### config.mk
export PLATFORM = ihp-sg13g2
export DESIGN_NAME = imem_loader
export DESIGN_NICKNAME = d
export VERILOG_FILES = /design/src/rtl/imem_loader_pkg.sv /design/src/rtl/imem_loader_byte_assembler.sv /design/src/rtl/imem_loader.sv
export SDC_FILE = /design/constraint.sdc
export NUM_CORES = 1
export LEC_CHECK = 0
export BUFFER_PORTS_ARGS = -buffer_cell sg13g2_buf_2
export CAP_MARGIN = 40
export CORE_MARGIN = 22
export CORE_UTILIZATION = 50
export CTS_BUF_LIST = sg13g2_buf_4 sg13g2_buf_8
export DETAILED_ROUTE_END_ITERATION = 10
export HOLD_SLACK_MARGIN = 0.05
export PLACE_DENSITY = 0.81
export SKIP_LAST_GASP = 1
export SYNTH_ARGS = -nofsm -noshare
export SYNTH_HDL_FRONTEND = slang
export SYNTH_SLANG_ARGS = --single-unit
### constraint.sdc
create_clock -name clk -period 2.2 [get_ports clk]
set_input_delay 0.22 -clock clk [delete_from_list [all_inputs] [get_ports clk]]
set_output_delay 0.22 -clock clk [all_outputs]
set_load 0.05 [all_outputs]
### src/rtl/imem_loader_pkg.sv
// Shared definitions for the instruction-memory loader and the monocycle core:
// loader state encoding, default memory depth and the length-legality rule.
package imem_loader_pkg;

    localparam int DEPTH_WORDS_DEFAULT = 256;

    typedef enum logic [2:0] {
        ST_IDLE,
        ST_LEN_LO,
        ST_LEN_HI,
        ST_CHECK,
        ST_DATA,
        ST_WRITE,
        ST_DONE,
        ST_ERR
    } loader_state_e;

    // A session length is usable when it is non-zero and fits in the memory.
    function automatic logic len_ok(input logic [15:0] n, input int depth);
        return (n != 16'd0) && (int'({16'd0, n}) <= depth);
    endfunction

endpackage

### src/rtl/imem_loader_byte_assembler.sv
// Little-endian 4-byte packer: byte k of a word lands in bits 8k+7:8k.
// 'word' already includes the byte being accepted, so the caller can capture it on the same edge.
module byte_assembler (
    input  logic        clk,
    input  logic        rst_n,
    input  logic        clear,
    input  logic        byte_valid,
    input  logic [7:0]  byte_data,
    output logic [31:0] word,
    output logic        full
);

    logic [31:0] lanes_q;
    logic [1:0]  count_q;

    always_comb begin
        // NOTE: every output of a combinational block gets a default first so no latch is inferred.
        word = lanes_q;
        if (byte_valid) begin
            word[{count_q, 3'b000} +: 8] = byte_data;
        end
    end

    assign full = byte_valid && (count_q == 2'd3);

    always_ff @(posedge clk or negedge rst_n) begin
        // NOTE: non-blocking assignments so every flop samples the pre-edge values.
        if (!rst_n) begin
            lanes_q <= '0;
            count_q <= '0;
        end else if (clear) begin
            count_q <= '0;
        end else if (byte_valid) begin
            lanes_q <= word;
            count_q <= count_q + 2'd1;
        end
    end

endmodule

### src/rtl/imem_loader.sv
// Byte-stream loader that rewrites instruction memory while holding the core:
// 16-bit little-endian word count, then that many little-endian 32-bit words.
module imem_loader
    import imem_loader_pkg::*;
#(
    parameter int DEPTH_WORDS = DEPTH_WORDS_DEFAULT
) (
    input  logic        clk,
    input  logic        rst_n,
    input  logic        start,
    input  logic [7:0]  rx_data,
    input  logic        rx_valid,
    output logic        rx_ready,
    output logic        imem_we,
    output logic [31:0] imem_addr,
    output logic [31:0] imem_wdata,
    output logic        cpu_hold,
    output logic        busy,
    output logic        done,
    output logic        err
);

    loader_state_e state_q, state_d;

    logic [15:0] len_q;
    logic [15:0] word_index_q;
    logic        err_q;
    logic [31:0] addr_q;
    logic [31:0] wdata_q;

    logic        accept;
    logic        start_ok;
    logic        asm_valid;
    logic        asm_clear;
    logic        asm_full;
    logic [31:0] asm_word;
    logic        last_word;

    // Ready depends on state only, so the handshake never loops through rx_valid.
    assign rx_ready  = (state_q == ST_LEN_LO) || (state_q == ST_LEN_HI) || (state_q == ST_DATA);
    assign accept    = rx_valid && rx_ready;
    assign start_ok  = (state_q == ST_IDLE) && start;
    assign asm_valid = accept && (state_q == ST_DATA);
    assign asm_clear = start_ok || (state_q == ST_WRITE);
    assign last_word = (word_index_q + 16'd1) == len_q;

    byte_assembler u_byte_assembler (
        .clk        (clk),
        .rst_n      (rst_n),
        .clear      (asm_clear),
        .byte_valid (asm_valid),
        .byte_data  (rx_data),
        .word       (asm_word),
        .full       (asm_full)
    );

    always_comb begin
        state_d = state_q;
        imem_we = 1'b0;
        busy    = 1'b1;
        done    = 1'b0;
        unique case (state_q)
            ST_IDLE: begin
                busy = 1'b0;
                if (start) state_d = ST_LEN_LO;
            end
            ST_LEN_LO: if (rx_valid) state_d = ST_LEN_HI;
            ST_LEN_HI: if (rx_valid) state_d = ST_CHECK;
            ST_CHECK:  state_d = len_ok(len_q, DEPTH_WORDS) ? ST_DATA : ST_ERR;
            ST_DATA:   if (asm_full) state_d = ST_WRITE;
            ST_WRITE: begin
                imem_we = 1'b1;
                state_d = last_word ? ST_DONE : ST_DATA;
            end
            ST_DONE: begin
                done    = 1'b1;
                state_d = ST_IDLE;
            end
            ST_ERR: begin
                busy    = 1'b0;
                state_d = ST_IDLE;
            end
            default: begin
                busy    = 1'b0;
                state_d = ST_IDLE;
            end
        endcase
    end

    assign cpu_hold   = busy;
    assign err        = err_q;
    assign imem_addr  = addr_q;
    assign imem_wdata = wdata_q;

    always_ff @(posedge clk or negedge rst_n) begin
        if (!rst_n) begin
            state_q      <= ST_IDLE;
            len_q        <= '0;
            word_index_q <= '0;
            err_q        <= 1'b0;
            addr_q       <= '0;
            wdata_q      <= '0;
        end else begin
            state_q <= state_d;
            if (start_ok) begin
                err_q        <= 1'b0;
                word_index_q <= '0;
            end
            if ((state_q == ST_CHECK) && (state_d == ST_ERR)) begin
                err_q <= 1'b1;
            end
            if (accept && (state_q == ST_LEN_LO)) len_q[7:0]  <= rx_data;
            if (accept && (state_q == ST_LEN_HI)) len_q[15:8] <= rx_data;
            // Address and data are captured with the fourth byte so they are valid in WRITE.
            if (asm_full) begin
                addr_q  <= {14'b0, word_index_q, 2'b00};
                wdata_q <= asm_word;
            end
            if (state_q == ST_WRITE) begin
                word_index_q <= word_index_q + 16'd1;
            end
        end
    end

endmodule

### ihp-sg13g2_excerpts/config.mk
# From ihp-sg13g2/config.mk (excerpt)
# The design's config.mk overrides what is set with ?=.
export DONT_USE_CELLS += \
sg13g2_lgcp_1 \
sg13g2_sighold \
sg13g2_slgcp_1 \
sg13g2_dfrbp_2
export IO_PLACER_V ?= Metal2
export IO_PLACER_H ?= Metal3
export CORE_MARGIN ?= 17.5
export PLACE_DENSITY ?= 0.65
export MIN_ROUTING_LAYER    ?= Metal2
export MAX_ROUTING_LAYER    ?= Metal5
### ihp-sg13g2_excerpts/tech.lef
# From ihp-sg13g2/lef/sg13g2_tech.lef (excerpt)
LAYER Metal1
  TYPE ROUTING ;
  DIRECTION HORIZONTAL ;
  PITCH 0.42 ;
  WIDTH 0.16 ;
END Metal1
LAYER Metal2
  TYPE ROUTING ;
  DIRECTION VERTICAL ;
  PITCH 0.48 ;
  WIDTH 0.20 ;
END Metal2
LAYER Metal3
  TYPE ROUTING ;
  DIRECTION HORIZONTAL ;
  PITCH 0.42 ;
  WIDTH 0.20 ;
END Metal3
LAYER Metal4
  TYPE ROUTING ;
  DIRECTION VERTICAL ;
  PITCH 0.48 ;
  WIDTH 0.20 ;
END Metal4
LAYER Metal5
  TYPE ROUTING ;
  DIRECTION HORIZONTAL ;
  PITCH 0.42 ;
  WIDTH 0.20 ;
END Metal5
# From ihp-sg13g2/lef/sg13g2_stdcell.lef (excerpt)
SITE CoreSite
  CLASS CORE ;
  SIZE 0.48 BY 3.78 ;
END CoreSite
### ihp-sg13g2_excerpts/setRC.tcl
# From ihp-sg13g2/setRC.tcl (excerpt)
# Resistance in kohm and capacitance in pF, per um of wire. Final timing uses extracted values instead.
set_layer_rc -layer Metal2 -resistance 2.53519E-03 -capacitance 1.69121E-04
set_layer_rc -layer Metal3 -resistance 1.54329E-03 -capacitance 1.82832E-04
set_layer_rc -layer Metal4 -resistance 6.31424E-04 -capacitance 1.66454E-04
set_layer_rc -layer Metal5 -resistance 6.84051E-04 -capacitance 8.57431E-05
set_wire_rc -signal -resistance 2.07259E-03 -capacitance 1.73072E-04
set_wire_rc -clock -resistance 2.48603E-03 -capacitance 1.44812E-04
### ihp-sg13g2_excerpts/cells.lib
/* Excerpt of the cell library that the flow read, with its values unchanged. It holds, for a
   selection of cell families, the type with the most instances after synthesis (run 1). It also
   covers part of the worst setup path after synthesis (run 1). Some of that path's arcs have their
   delay table, with only the index points near the path's slews and loads. The other tables are
   samples, cut to their first index points. Other cells, attributes and tables are omitted. */
/* ihp-sg13g2/lib/sg13g2_stdcell_typ_1p20V_25C.lib */
library (sg13g2_stdcell_typ_1p20V_25C) {
  delay_model : table_lookup;
  capacitive_load_unit (1,pf);
  leakage_power_unit : "1pW";
  time_unit : "1ns";
  voltage_unit : "1V";
  nom_temperature : 25;
  nom_voltage : 1.2;
  operating_conditions (sg13g2_stdcell_typ_1p20V_25C) {
    process : 1;
    temperature : 25;
    voltage : 1.2;
  }
  lu_table_template (TIMING_DELAY_7x7ds1) {
    variable_1 : input_net_transition;
    variable_2 : total_output_net_capacitance;
  }
  power_lut_template (passive_POWER_7x1ds1) {
    variable_1 : input_transition_time;
  }
  cell (sg13g2_buf_1) {
    area : 7.2576;
    cell_leakage_power : 110.317;
    pin (X) {
      direction : "output";
      function : "A";
    }
    pin (A) {
      direction : "input";
      capacitance : 0.00226339;
    }
  }
  cell (sg13g2_buf_4) {
    area : 14.5152;
    pin (X) {
      direction : "output";
      function : "A";
      timing () {
        related_pin : "A";
        timing_sense : positive_unate;
        timing_type : combinational;
        cell_fall (TIMING_DELAY_7x7ds1) {
          index_1 ("0.0186, 0.0966");
          index_2 ("0.001, 0.0936, 0.156");
          values ( \
            "0.0624446, 0.126646, 0.162059", \
            "0.0998451, 0.165055, 0.200625" \
          );
        }
      }
    }
    pin (A) {
      direction : "input";
      capacitance : 0.00370215;
    }
  }
  cell (sg13g2_dfrbpq_1) {
    area : 48.9888;
    cell_leakage_power : 510.516;
    pin (Q) {
      direction : "output";
      function : "IQ";
      timing () {
        related_pin : "CLK";
        timing_sense : non_unate;
        timing_type : rising_edge;
        cell_rise (TIMING_DELAY_7x7ds1) {
          index_1 ("0.0186, 0.0966, 0.174");
          index_2 ("0.001, 0.0234");
          values ( \
            "0.156312, 0.221556", \
            "0.193883, 0.259702", \
            "0.219552, 0.28525" \
          );
        }
      }
    }
    pin (CLK) {
      direction : "input";
      capacitance : 0.00276968;
      internal_power () {
        rise_power (passive_POWER_7x1ds1) {
          index_1 ("0.0186, 0.0966");
          values ( \
            "0.0110468, 0.0106605" \
          );
        }
      }
    }
    pin (D) {
      direction : "input";
      capacitance : 0.00141962;
    }
    pin (RESET_B) {
      direction : "input";
      capacitance : 0.00508666;
    }
    ff (IQ,IQN) {
      clear : "RESET_B'";
      clocked_on : "CLK";
      next_state : "D";
    }
  }
  cell (sg13g2_mux2_1) {
    area : 18.144;
    cell_leakage_power : 246.339;
    pin (X) {
      direction : "output";
      function : "(!S*A0)+(S*A1)";
    }
    pin (A0) {
      direction : "input";
      capacitance : 0.00278055;
    }
    pin (A1) {
      direction : "input";
      capacitance : 0.00288461;
    }
    pin (S) {
      direction : "input";
      capacitance : 0.00505031;
    }
  }
  cell (sg13g2_nand2_1) {
    area : 7.2576;
    cell_leakage_power : 81.2456;
    pin (Y) {
      direction : "output";
      function : "!(A*B)";
    }
    pin (A) {
      direction : "input";
      capacitance : 0.00288593;
    }
    pin (B) {
      direction : "input";
      capacitance : 0.00297812;
    }
  }
  cell (sg13g2_nand4_1) {
    area : 10.8864;
    pin (Y) {
      direction : "output";
      function : "!(A*B*C*D)";
      timing () {
        related_pin : "D";
        timing_sense : negative_unate;
        timing_type : combinational;
        cell_fall (TIMING_DELAY_7x7ds1) {
          index_1 ("0.0186, 0.0966, 0.174");
          index_2 ("0.001, 0.0234");
          values ( \
            "0.0829563, 0.26089", \
            "0.108794, 0.289985", \
            "0.1265, 0.313436" \
          );
        }
      }
    }
    pin (A) {
      direction : "input";
      capacitance : 0.00287103;
    }
    pin (B) {
      direction : "input";
      capacitance : 0.00301034;
    }
    pin (C) {
      direction : "input";
      capacitance : 0.00302907;
    }
    pin (D) {
      direction : "input";
      capacitance : 0.00299934;
    }
  }
  cell (sg13g2_o21ai_1) {
    area : 9.072;
    cell_leakage_power : 126.64;
    pin (Y) {
      direction : "output";
      function : "!((A1+A2)*B1)";
    }
    pin (A1) {
      direction : "input";
      capacitance : 0.00337155;
    }
    pin (A2) {
      direction : "input";
      capacitance : 0.0033406;
    }
    pin (B1) {
      direction : "input";
      capacitance : 0.00320963;
    }
  }
  cell (sg13g2_xnor2_1) {
    area : 14.5152;
    pin (Y) {
      direction : "output";
      function : "!(A^B)";
      timing () {
        related_pin : "A";
        timing_sense : non_unate;
        timing_type : combinational;
        cell_fall (TIMING_DELAY_7x7ds1) {
          index_1 ("0.174, 0.3294");
          index_2 ("0.001, 0.0234");
          values ( \
            "0.0959418, 0.212407", \
            "0.121883, 0.265173" \
          );
        }
      }
    }
    pin (A) {
      direction : "input";
      capacitance : 0.00562179;
    }
    pin (B) {
      direction : "input";
      capacitance : 0.00508831;
    }
  }
}
# --- Word-level counts from Yosys, hierarchy flattened ---
# Index checks and enable logic that the tools add are counted.
totals:
  ff_bits: 118
  elab_cells: 63
op_classes:
  addsub: 3
  magnitude_cmp: 1
  n_eq_ne: 10
  shifts: 2
  mux: 18
  n_bitwise: 1
  reduce_logical: 19
ops:
  columns: ["op", "n"]
  rows:
  - ["$bwmux 32", 1]
  - ["$mux 16", 2]
  - ["$mux 32", 1]
  - ["$shift 8x7->32 const A", 1]
  - ["$shiftx 8x7->32", 1]
  - ["$pmux 3 s7", 1]
  - ["$add 16x1->16 const B", 1]
  - ["$eq 16x16->1", 1]
  - ["$le 16x9->1 const B", 1]
  - ["$reduce_bool 16->1", 1]
  - ["$eq 3x3->1 const B", 5]
  - ["$mux 3", 4]
  - ["$logic_and 1x1->1", 8]
  - ["$mux 2", 4]
  - ["$neg 5->7", 1]
  - ["$eq 3x2->1 const B", 2]
  - ["$reduce_bool 2->1", 3]
  - ["$mux 1", 5]
  - ["$reduce_or 2->1", 2]
  - ["$eq 3x1->1 const B", 1]
  - ["$logic_not 3->1", 1]
  - ["$logic_or 1x1->1", 3]
  - ["$add 2x1->2 const B", 1]
  - ["$eq 2x2->1 const B", 1]
  - ["other kinds (2)", 2]

# --- Logic depth before layout (Yosys ltp) ---
# Gate-level depths: netlist (run 1).
depth:
  word_depth: 11
  mapped_depth: 9
  depth_no_buf: 7

# --- Cells and area by module ---
# From an unflattened synthesis (run 1), not the netlist that was laid out.
hier_totals:
  hier_cells: 505
  area_unflattened_um2: 10561.5
modules_own_cells:
  columns: ["module", "instances", "cells_per_inst", "area_per_inst_um2"]
  rows:
  - ["imem_loader", 1, 386, 7507.9]
  - ["byte_assembler", 1, 119, 3053.6]

# --- Least setup slack after synthesis (run 1) ---
# Ideal clock, no wire load.
synth_path:
  path_kind: "register to register"
  start: "register word_index_q[3]"
  end: "register state_q[1]"
  setup_ns: 0.129
  arrival_time_ns: 1.207
  setup_slack_ns: 0.864
  path_stages_with_launch: 9
  path_buffers: 2
  period_less_slack_ns: 1.336
  cell_sequence: "dfrbpq_1 > buf_8 > nand4_1 > buf_4 > nor4_1 > xnor2_1 > nor4_1 > nand4_1 > o21ai_1"
synth_via:
  elab_chain_cells: 4
synth_rtl:
  columns: ["item", "line", "text"]
  rows:
  - ["start: declaration", "imem_loader.sv:26", "logic [15:0] word_index_q;"]
  - ["start signal: assignment", "imem_loader.sv:120", "word_index_q <= word_index_q + 16'd1;"]
  - ["$add 16x1->16", "imem_loader.sv:45", "assign last_word = (word_index_q + 16'd1) == len_q;"]
  - ["$eq 16x16->1", "imem_loader.sv:45", null]
  - ["$mux 2", "imem_loader.sv:73", "state_d = last_word ? ST_DONE : ST_DATA;"]
  - ["$pmux 3 s7", "imem_loader.sv:62", "unique case (state_q)"]
  - ["net state_d[1]", "imem_loader.sv:23", "loader_state_e state_q, state_d;"]
  - ["end signal: assignment", "imem_loader.sv:104", "state_q <= state_d;"]
  - ["end: declaration", "imem_loader.sv:23", null]
# The timed path passes the listed nets, and every way through them passes these cells.
# A chain may end at the register's enable or synchronous reset.

# --- Worst setup path in the final report (run 1) ---
# Ends and elaborated chain as after synthesis.

# --- Use of the excerpt's cells after synthesis (run 1) ---
synth_cells_by_type:
  columns: ["lib_cell", "n", "area_um2"]
  rows:
  - ["dfrbpq_1", 110, 5388.8]
  - ["mux2_1", 87, 1578.5]
  - ["o21ai_1", 35, 317.5]
  - ["buf_1", 33, 239.5]
  - ["nand2_1", 27, 196.0]
  - ["xnor2_1", 15, 217.7]
  - ["buf_4", 13, 188.7]
  - ["nand4_1", 7, 76.2]
  - ["types not in the excerpt (26)", 125, 1298.9]
  - ["total", 452, 9501.8]

# --- Cell delays on the worst setup path before layout (run 1) ---
# Ideal clock, no wire load.
synth_launch:
  path_kind: "register to register"
  launch_clk_at_ns: 0.0000
synth_arcs:
  columns: ["lib_cell", "pins", "edge_in_out", "input_transition_ns", "output_load_pF", "cell_delay_ns"]
  rows:
  - ["dfrbpq_1", "CLK -> Q", "rise -> rise", 0.0000, 0.0087, 0.1698]
  - ["buf_8", "A -> X", "rise -> rise", 0.0467, 0.0253, 0.0791]
  - ["nand4_1", "D -> Y", "rise -> fall", 0.0273, 0.0036, 0.1061]
  - ["buf_4", "A -> X", "fall -> fall", 0.0814, 0.0207, 0.1064]
  - ["nor4_1", "A -> Y", "fall -> rise", 0.0327, 0.0117, 0.2484]
  - ["xnor2_1", "A -> Y", "rise -> fall", 0.2604, 0.0030, 0.1222]
  - ["nor4_1", "A -> Y", "fall -> rise", 0.0639, 0.0031, 0.1558]
  - ["nand4_1", "D -> Y", "rise -> fall", 0.1218, 0.0032, 0.1322]
  - ["o21ai_1", "A2 -> Y", "fall -> rise", 0.0869, 0.0014, 0.0872]
synth_capture:
  arrival_time_ns: 1.2072
  required_time_ns: 2.0708
  setup_slack_ns: 0.8636

==> flow_summary_export.csv, run 1 <==
group,metric,value,unit
detailed_routing,vias,3433,
setup_path,rrSetupSlack,0.53,ns
floorplan,rows,36,
detailed_routing,drt_iter0_drc,155,
floorplan,io_pins,82,
synthesis,synthCells,452,
run_status,failed_checks,"fanout limit",
sta,fin_hold_ws,0.135,ns
floorplan,die_w,182,um
setup_path,startpoint,"word_index_q[3]",
sta,tightest_slew,0.456,ns
sta,fin_crit,1.67,ns
run,cap_violations,0,
power_and_ir_drop,p_sw_frac,0.226,
setup_path,critPathLaunchType,"flip-flop",
sta,grt_setup_unrepaired,"no",
clocking,path_clk_slew,0.04,ns
detailed_routing,antenna_left,0,
clocking,cts_buffers,17,
power_and_ir_drop,ir_drop,4.71,mV
synthesis,yosysWarnings,1,
clocking,clock_latency,0.34,ns
finish,multi_input_area,3420,um^2
power_and_ir_drop,leakage,595,nW
setup_path,critPathCapture,"state_q[1]",
detailed_routing,drt_first_pass_iters,4,
finish,design_area,10300,um^2
clocking,cts.sinks,110,
power_and_ir_drop,combPwrFrac,0.192,
floorplan,tap_cells,0,
power_and_ir_drop,intPower,4.24,mW
finish,antenna_cells,0,
global_routing,grtUsageTotal,0.0668,
floorplan,fp.coreArea,18700,um^2
sta,drv_fanout,1,
sta,fin_crit_sh,0.757,
clocking,postCtsHoldBufs,0,
finish,layout_common_cells,"110 x dfrbpq_1, 87 x mux2_1, 66 x buf_2, 39 x buf_1, 35 x o21ai_1",
clocking,cts_root_buffer,"buf_4",
sta,finalHoldViolCount,0,
floorplan,dieArea,33100,um^2
sta,fmax,0.600,GHz
placement,dpl.hpwl,12300,um
floorplan,die_h,182,um
global_routing,overflow,0,
setup_path,reg2reg_depth,6,
clocking,cts.htree.levels,4,
finish,final_common_cell,"dfrbpq_1",
finish,areaGrowthSynthToFinish,7.94,%
synthesis,synthFlopType,"dfrbpq_1",
clocking,cts_buffer_depth,2,
clocking,ctsResizeCount,0,
placement,portBuffers,65,
detailed_routing,drc,0,
finish,regArea,5390,um^2
placement,gp_congestion,0.536,
finish,drive_above_1_share,0.163,
global_routing,grt_pass1_wl,25200,um
clocking,postCtsSetupBuffers,0,
setup_path,cp-end-kind,"flip-flop",
sta,drv_slew,0,
floorplan,initial_core_util,0.507,
sta,finalSetupTns,0,ns
global_routing,grt_max_degree,17,
synthesis,synth_seq_area_share,0.567,
detailed_routing,routed_wl,16100,um
sta,setup_viol_count_final,0,
clocking,cts_tree,"built",
finish,nets,545,
power_and_ir_drop,clockPowerShare,0.185,
synthesis,yosysUniqueCellTypes,34,
setup_path,reg2reg_to,"state_q[1]",
power_and_ir_drop,netSwitchingPower,1.24,mW
setup_path,crit_fanout,7,
sta,skew,0.00531,ns
setup_path,crit_required,2.40,ns
setup_path,worstPathArrival,1.87,ns
run_status,status,"finished with violations",
sta,max_slew_margin,0.818,
detailed_routing,via_per_inst,6.44,
hold_path,hp-class,"in2async",
setup_path,critPathKind,"reg2reg",
synthesis,synth.avg_cell_area,21.0,um^2
synthesis,syn_area,9500,um^2
global_routing,antenna_found_initial,0,
global_routing,grt_pass1_vias,3684,
placement,placed_cell_area,9850,um^2
synthesis,ys_ff_latch,110,
finish,n_fill_cell,965,
setup_path,r2r-start,"word_index_q[3]",
power_and_ir_drop,sequentialPowerShare,0.623,
power_and_ir_drop,cellPowerDensity,534,nW/um^2
detailed_routing,wl_per_cell,30.2,um
per-layer routing:
metal / GRT usage / routed length (um) / vias up
Metal2: 0.159 / 8120 / 1599
Metal3: 0.113 / 7700 / 56
Metal1: - / - / 1778
Metal5: 0 / 0 / -
Metal4: 0.000272 / 266 / 0
flip-flops by register name (all words and copies together), names as in the netlist:
register,cells
word_index_q,16
state_q,3
imem_addr,16
u_byte_assembler.count_q,2
imem_wdata,32
u_byte_assembler.lanes_q,24
err,1
len_q,16
Yosys cell counts (6+ instances only):
cell type / count / share of area
mux2_1: 87 / 0.17
nor2b_1: 6 / 0.0057
nand2_1: 27 / 0.021
dfrbpq_1: 110 / 0.57
buf_1: 33 / 0.025
o21ai_1: 35 / 0.033
a21oi_1: 10 / 0.0095
nand3_1: 13 / 0.012
inv_1: 8 / 0.0046
xnor2_1: 15 / 0.023
nor2_1: 24 / 0.018
xor2_1: 6 / 0.0092
buf_8: 7 / 0.017
buf_4: 13 / 0.020
nor4_1: 9 / 0.010
nand4_1: 7 / 0.0080
power groups by stage:
| stage | sequential [mW] | combinational (mW) | clock [mW] |
|---|---|---|---|
| CTS | 3.42 | 1.05 | 1.03 |
| global route | 3.45 | 1.14 | 1.09 |
| finish | 3.42 | 1.05 | 1.01 |
| floorplan | 3.43 | 0.829 | 0 |
| detailed placement | 3.45 | 1.04 | 0 |
| global placement | 3.44 | 1.01 | 0 |
stage by stage:
stage / power (mW) / utilization / worst slack, ns / instances
2_1_floorplan: 4.26 / - / 0.864 / 467
6_report: 5.48 / 0.547 / 0.534 / 533
5_1_grt: 5.68 / 0.547 / 0.379 / 533
3_3_place_gp: 4.44 / 0.526 / 0.618 / 514
3_5_place_dp: 4.49 / 0.526 / 0.530 / 514
4_1_cts: 5.50 / 0.547 / 0.528 / 533
final cells by class:
class | instances | area share
repair buffers | 105 | 0.0860
tie cells | 16 | 0.0113
flip-flops and latches | 110 | 0.525
inverters | 9 | 0.00495
clock buffers | 17 | 0.0382
multi-input cells | 274 | 0.333
clock inverters | 2 | 0.00106
worst max-delay path, cell delays in order (launching register included):
cell,delay (ns)
dfrbpq_1,0.26
nand4_1,0.35
nor4_1,0.36
xnor2_1,0.14
nor4_1,0.17
nand4_1,0.15
o21ai_1,0.11
cell families after synthesis:
group / share of synthesized area
simple gates: 0.0999
compound gates: 0.0615
xor+xnor: 0.0321
buf+inv: 0.0726
other cells: 0.000764
mux: 0.166
flops: 0.567
how the worst min path moves through the flow:
stage,endpoint,startpoint,slack (ns),cells after the start
after floorplan,word_index_q[15],word_index_q[15],0.29,1
after global placement,imem_addr[4],imem_addr[4],0.28,2
after detailed placement,imem_addr[4],imem_addr[4],0.28,2
after CTS,imem_wdata[29],rst_n,0.12,1
after global routing,imem_wdata[29],rst_n,0.11,1
final,imem_wdata[29],rst_n,0.14,1
(Power assumes the default switching activity.)
==> run 2, diff against run 1 <==
Clock period 2.2 ns to 1.63 ns, I/O delays scaled along.
==> flow_summary_export.csv, run 2 (same netlist as run 1, synthesis figures left out) <==
group,metric,value,unit
detailed_routing,routed_wl,16900,um
sta,fin_crit,1.53,ns
finish,nets,559,
floorplan,io_pins,82,
detailed_routing,drt_iter0_drc,169,
setup_path,reg2reg_to,"state_q[1]",
finish,fin_util,0.555,
setup_path,crit_required,1.84,ns
finish,layout_common_cells,"110 x dfrbpq_1, 87 x mux2_1, 69 x buf_2, 48 x buf_1, 35 x o21ai_1",
global_routing,antenna_found_initial,0,
finish,multi_input_area,3430,um^2
finish,fin_cells,547,
clocking,clock_latency,0.34,ns
setup_path,critPathLaunchType,"flip-flop",
finish,antenna_cells,0,
power_and_ir_drop,ir_drop,8.75,mV
setup_path,critPathKind,"reg2reg",
detailed_routing,drt_first_pass_iters,4,
sta,drv_fanout,1,
sta,tightest_slew,0.265,ns
placement,gp_congestion,0.530,
clocking,cts_buffer_depth,2,
global_routing,grt_max_degree,17,
power_and_ir_drop,leakage,589,nW
setup_path,cp-end-kind,"flip-flop",
setup_path,r2r-start,"word_index_q[3]",
sta,drv_slew,0,
clocking,cts.htree.levels,4,
sta,fin_crit_sh,0.937,
global_routing,grt_pass1_vias,3779,
finish,largest_reg_flops,32,
run_status,status,"finished with violations",
floorplan,die_w,182,um
clocking,path_clk_slew,0.04,ns
detailed_routing,wl_per_cell,30.9,um
hold_path,hold_path_end,"u_byte_assembler.lanes_q[10]",
placement,dp.cells,525,
placement,portBuffers,65,
sta,skew,0.00416,ns
detailed_routing,drc,0,
finish,n_fill_cell,961,
sta,setup_ws,0.102,ns
hold_path,whs_path_depth,2,
clocking,cts_buffers,17,
sta,finalSetupTns,0,ns
finish,drive_above_1_share,0.170,
global_routing,grtUsageTotal,0.0694,
sta,grt_setup_unrepaired,"no",
detailed_routing,vias,3569,
run_status,failed_checks,"fanout limit",
sta,finalHoldViolCount,0,
placement,dpl.hpwl,12900,um
sta,fmax,0.655,GHz
clocking,cts_tree,"built",
clocking,cts_root_buffer,"buf_4",
global_routing,grt_pass1_wl,26000,um
sta,setup_viol_count_final,0,
detailed_routing,via_per_inst,6.52,
setup_path,crit_fanout,7,
setup_path,reg2reg_depth,7,
sta,max_slew_margin,0.894,
finish,areaGrowthSynthToFinish,9.41,%
hold_path,hp-class,"in2reg",
global_routing,overflow,0,
floorplan,tap_cells,0,
setup_path,worstPathArrival,1.73,ns
run,cap_violations,0,
clocking,cts.sinks,110,
placement,dp_slack,0.149,ns
floorplan,fp.coreArea,18700,um^2
floorplan,rows,36,
floorplan,die_h,182,um
finish,regArea,5390,um^2
power_and_ir_drop,cellPowerDensity,717,nW/um^2
detailed_routing,antenna_left,0,
setup_path,rrSetupSlack,0.10,ns
floorplan,initial_core_util,0.507,
hold_path,holdCritStartpoint,"rx_data[2]",
floorplan,dieArea,33100,um^2
finish,final_common_cell,"dfrbpq_1",
## run 2: changes by cell type in the layout (fill, tap and decap cells not counted), sizes merged
cell and change:
buf +13, dlygate4sd3 +1
## run 2: worst max-delay path: stages, from the launching register on
cell	delay (ns)
dfrbpq_1	0.26
nand4_1	0.24
buf_1	0.16
nor2_2	0.15
a221oi_1	0.13
nor4_1	0.18
nand4_1	0.17
o21ai_1	0.11
## run 2: worst max path at each step
stage,start,endpoint,cells past startpoint
global route,word_index_q[3],state_q[1],7
CTS,state_q[1],imem_we,6
global placement,word_index_q[3],state_q[1],7
floorplan,word_index_q[3],state_q[1],8
finish,word_index_q[3],state_q[1],7
detailed placement,word_index_q[3],state_q[1],6
## run 2: report_power, final
group          switching (mW)  internal, mW
Sequential              0.255          4.37
Combinational           0.835         0.622
Clock                   0.620         0.745
## run 2: final cells by class
cell class	count	area share
tie	16	0.0112
timing repair buffer	119	0.0967
clock inverter	2	0.00105
sequential	110	0.518
inverter	9	0.00489
multi-input combinational	274	0.330
clock buffer	17	0.0377
## run 2: through the flow
step                      area, um^2  power, mW  hold WS (ns)
after floorplan                 9610       5.74         0.260
after global placement          9940       6.04         0.274
after detailed placement        9940       6.10         0.278
after CTS                      10400       7.47        0.0622
after global routing           10400       7.72        0.0586
final                          10400       7.45        0.0745
## run 2: timing repair
| action | 4_1_cts | 5_1_grt |
|---|---|---|
| endpoints found under the hold margin | 2 | 0 |
| setup endpoints to repair | 0 | 2 |
| setup buffers | 0 | 2 |
| resized for setup | 0 | 4 |
| hold buffers | 1 | 0 |
## run 2: layer usage
layer | routed length [um] | part of all wire | global-route usage
Metal3 | 7870 | 0.47 | 0.115
Metal2 | 8440 | 0.50 | 0.167
Metal5 | 32 | 0.0019 | 0
Metal4 | 573 | 0.034 | 0.00123
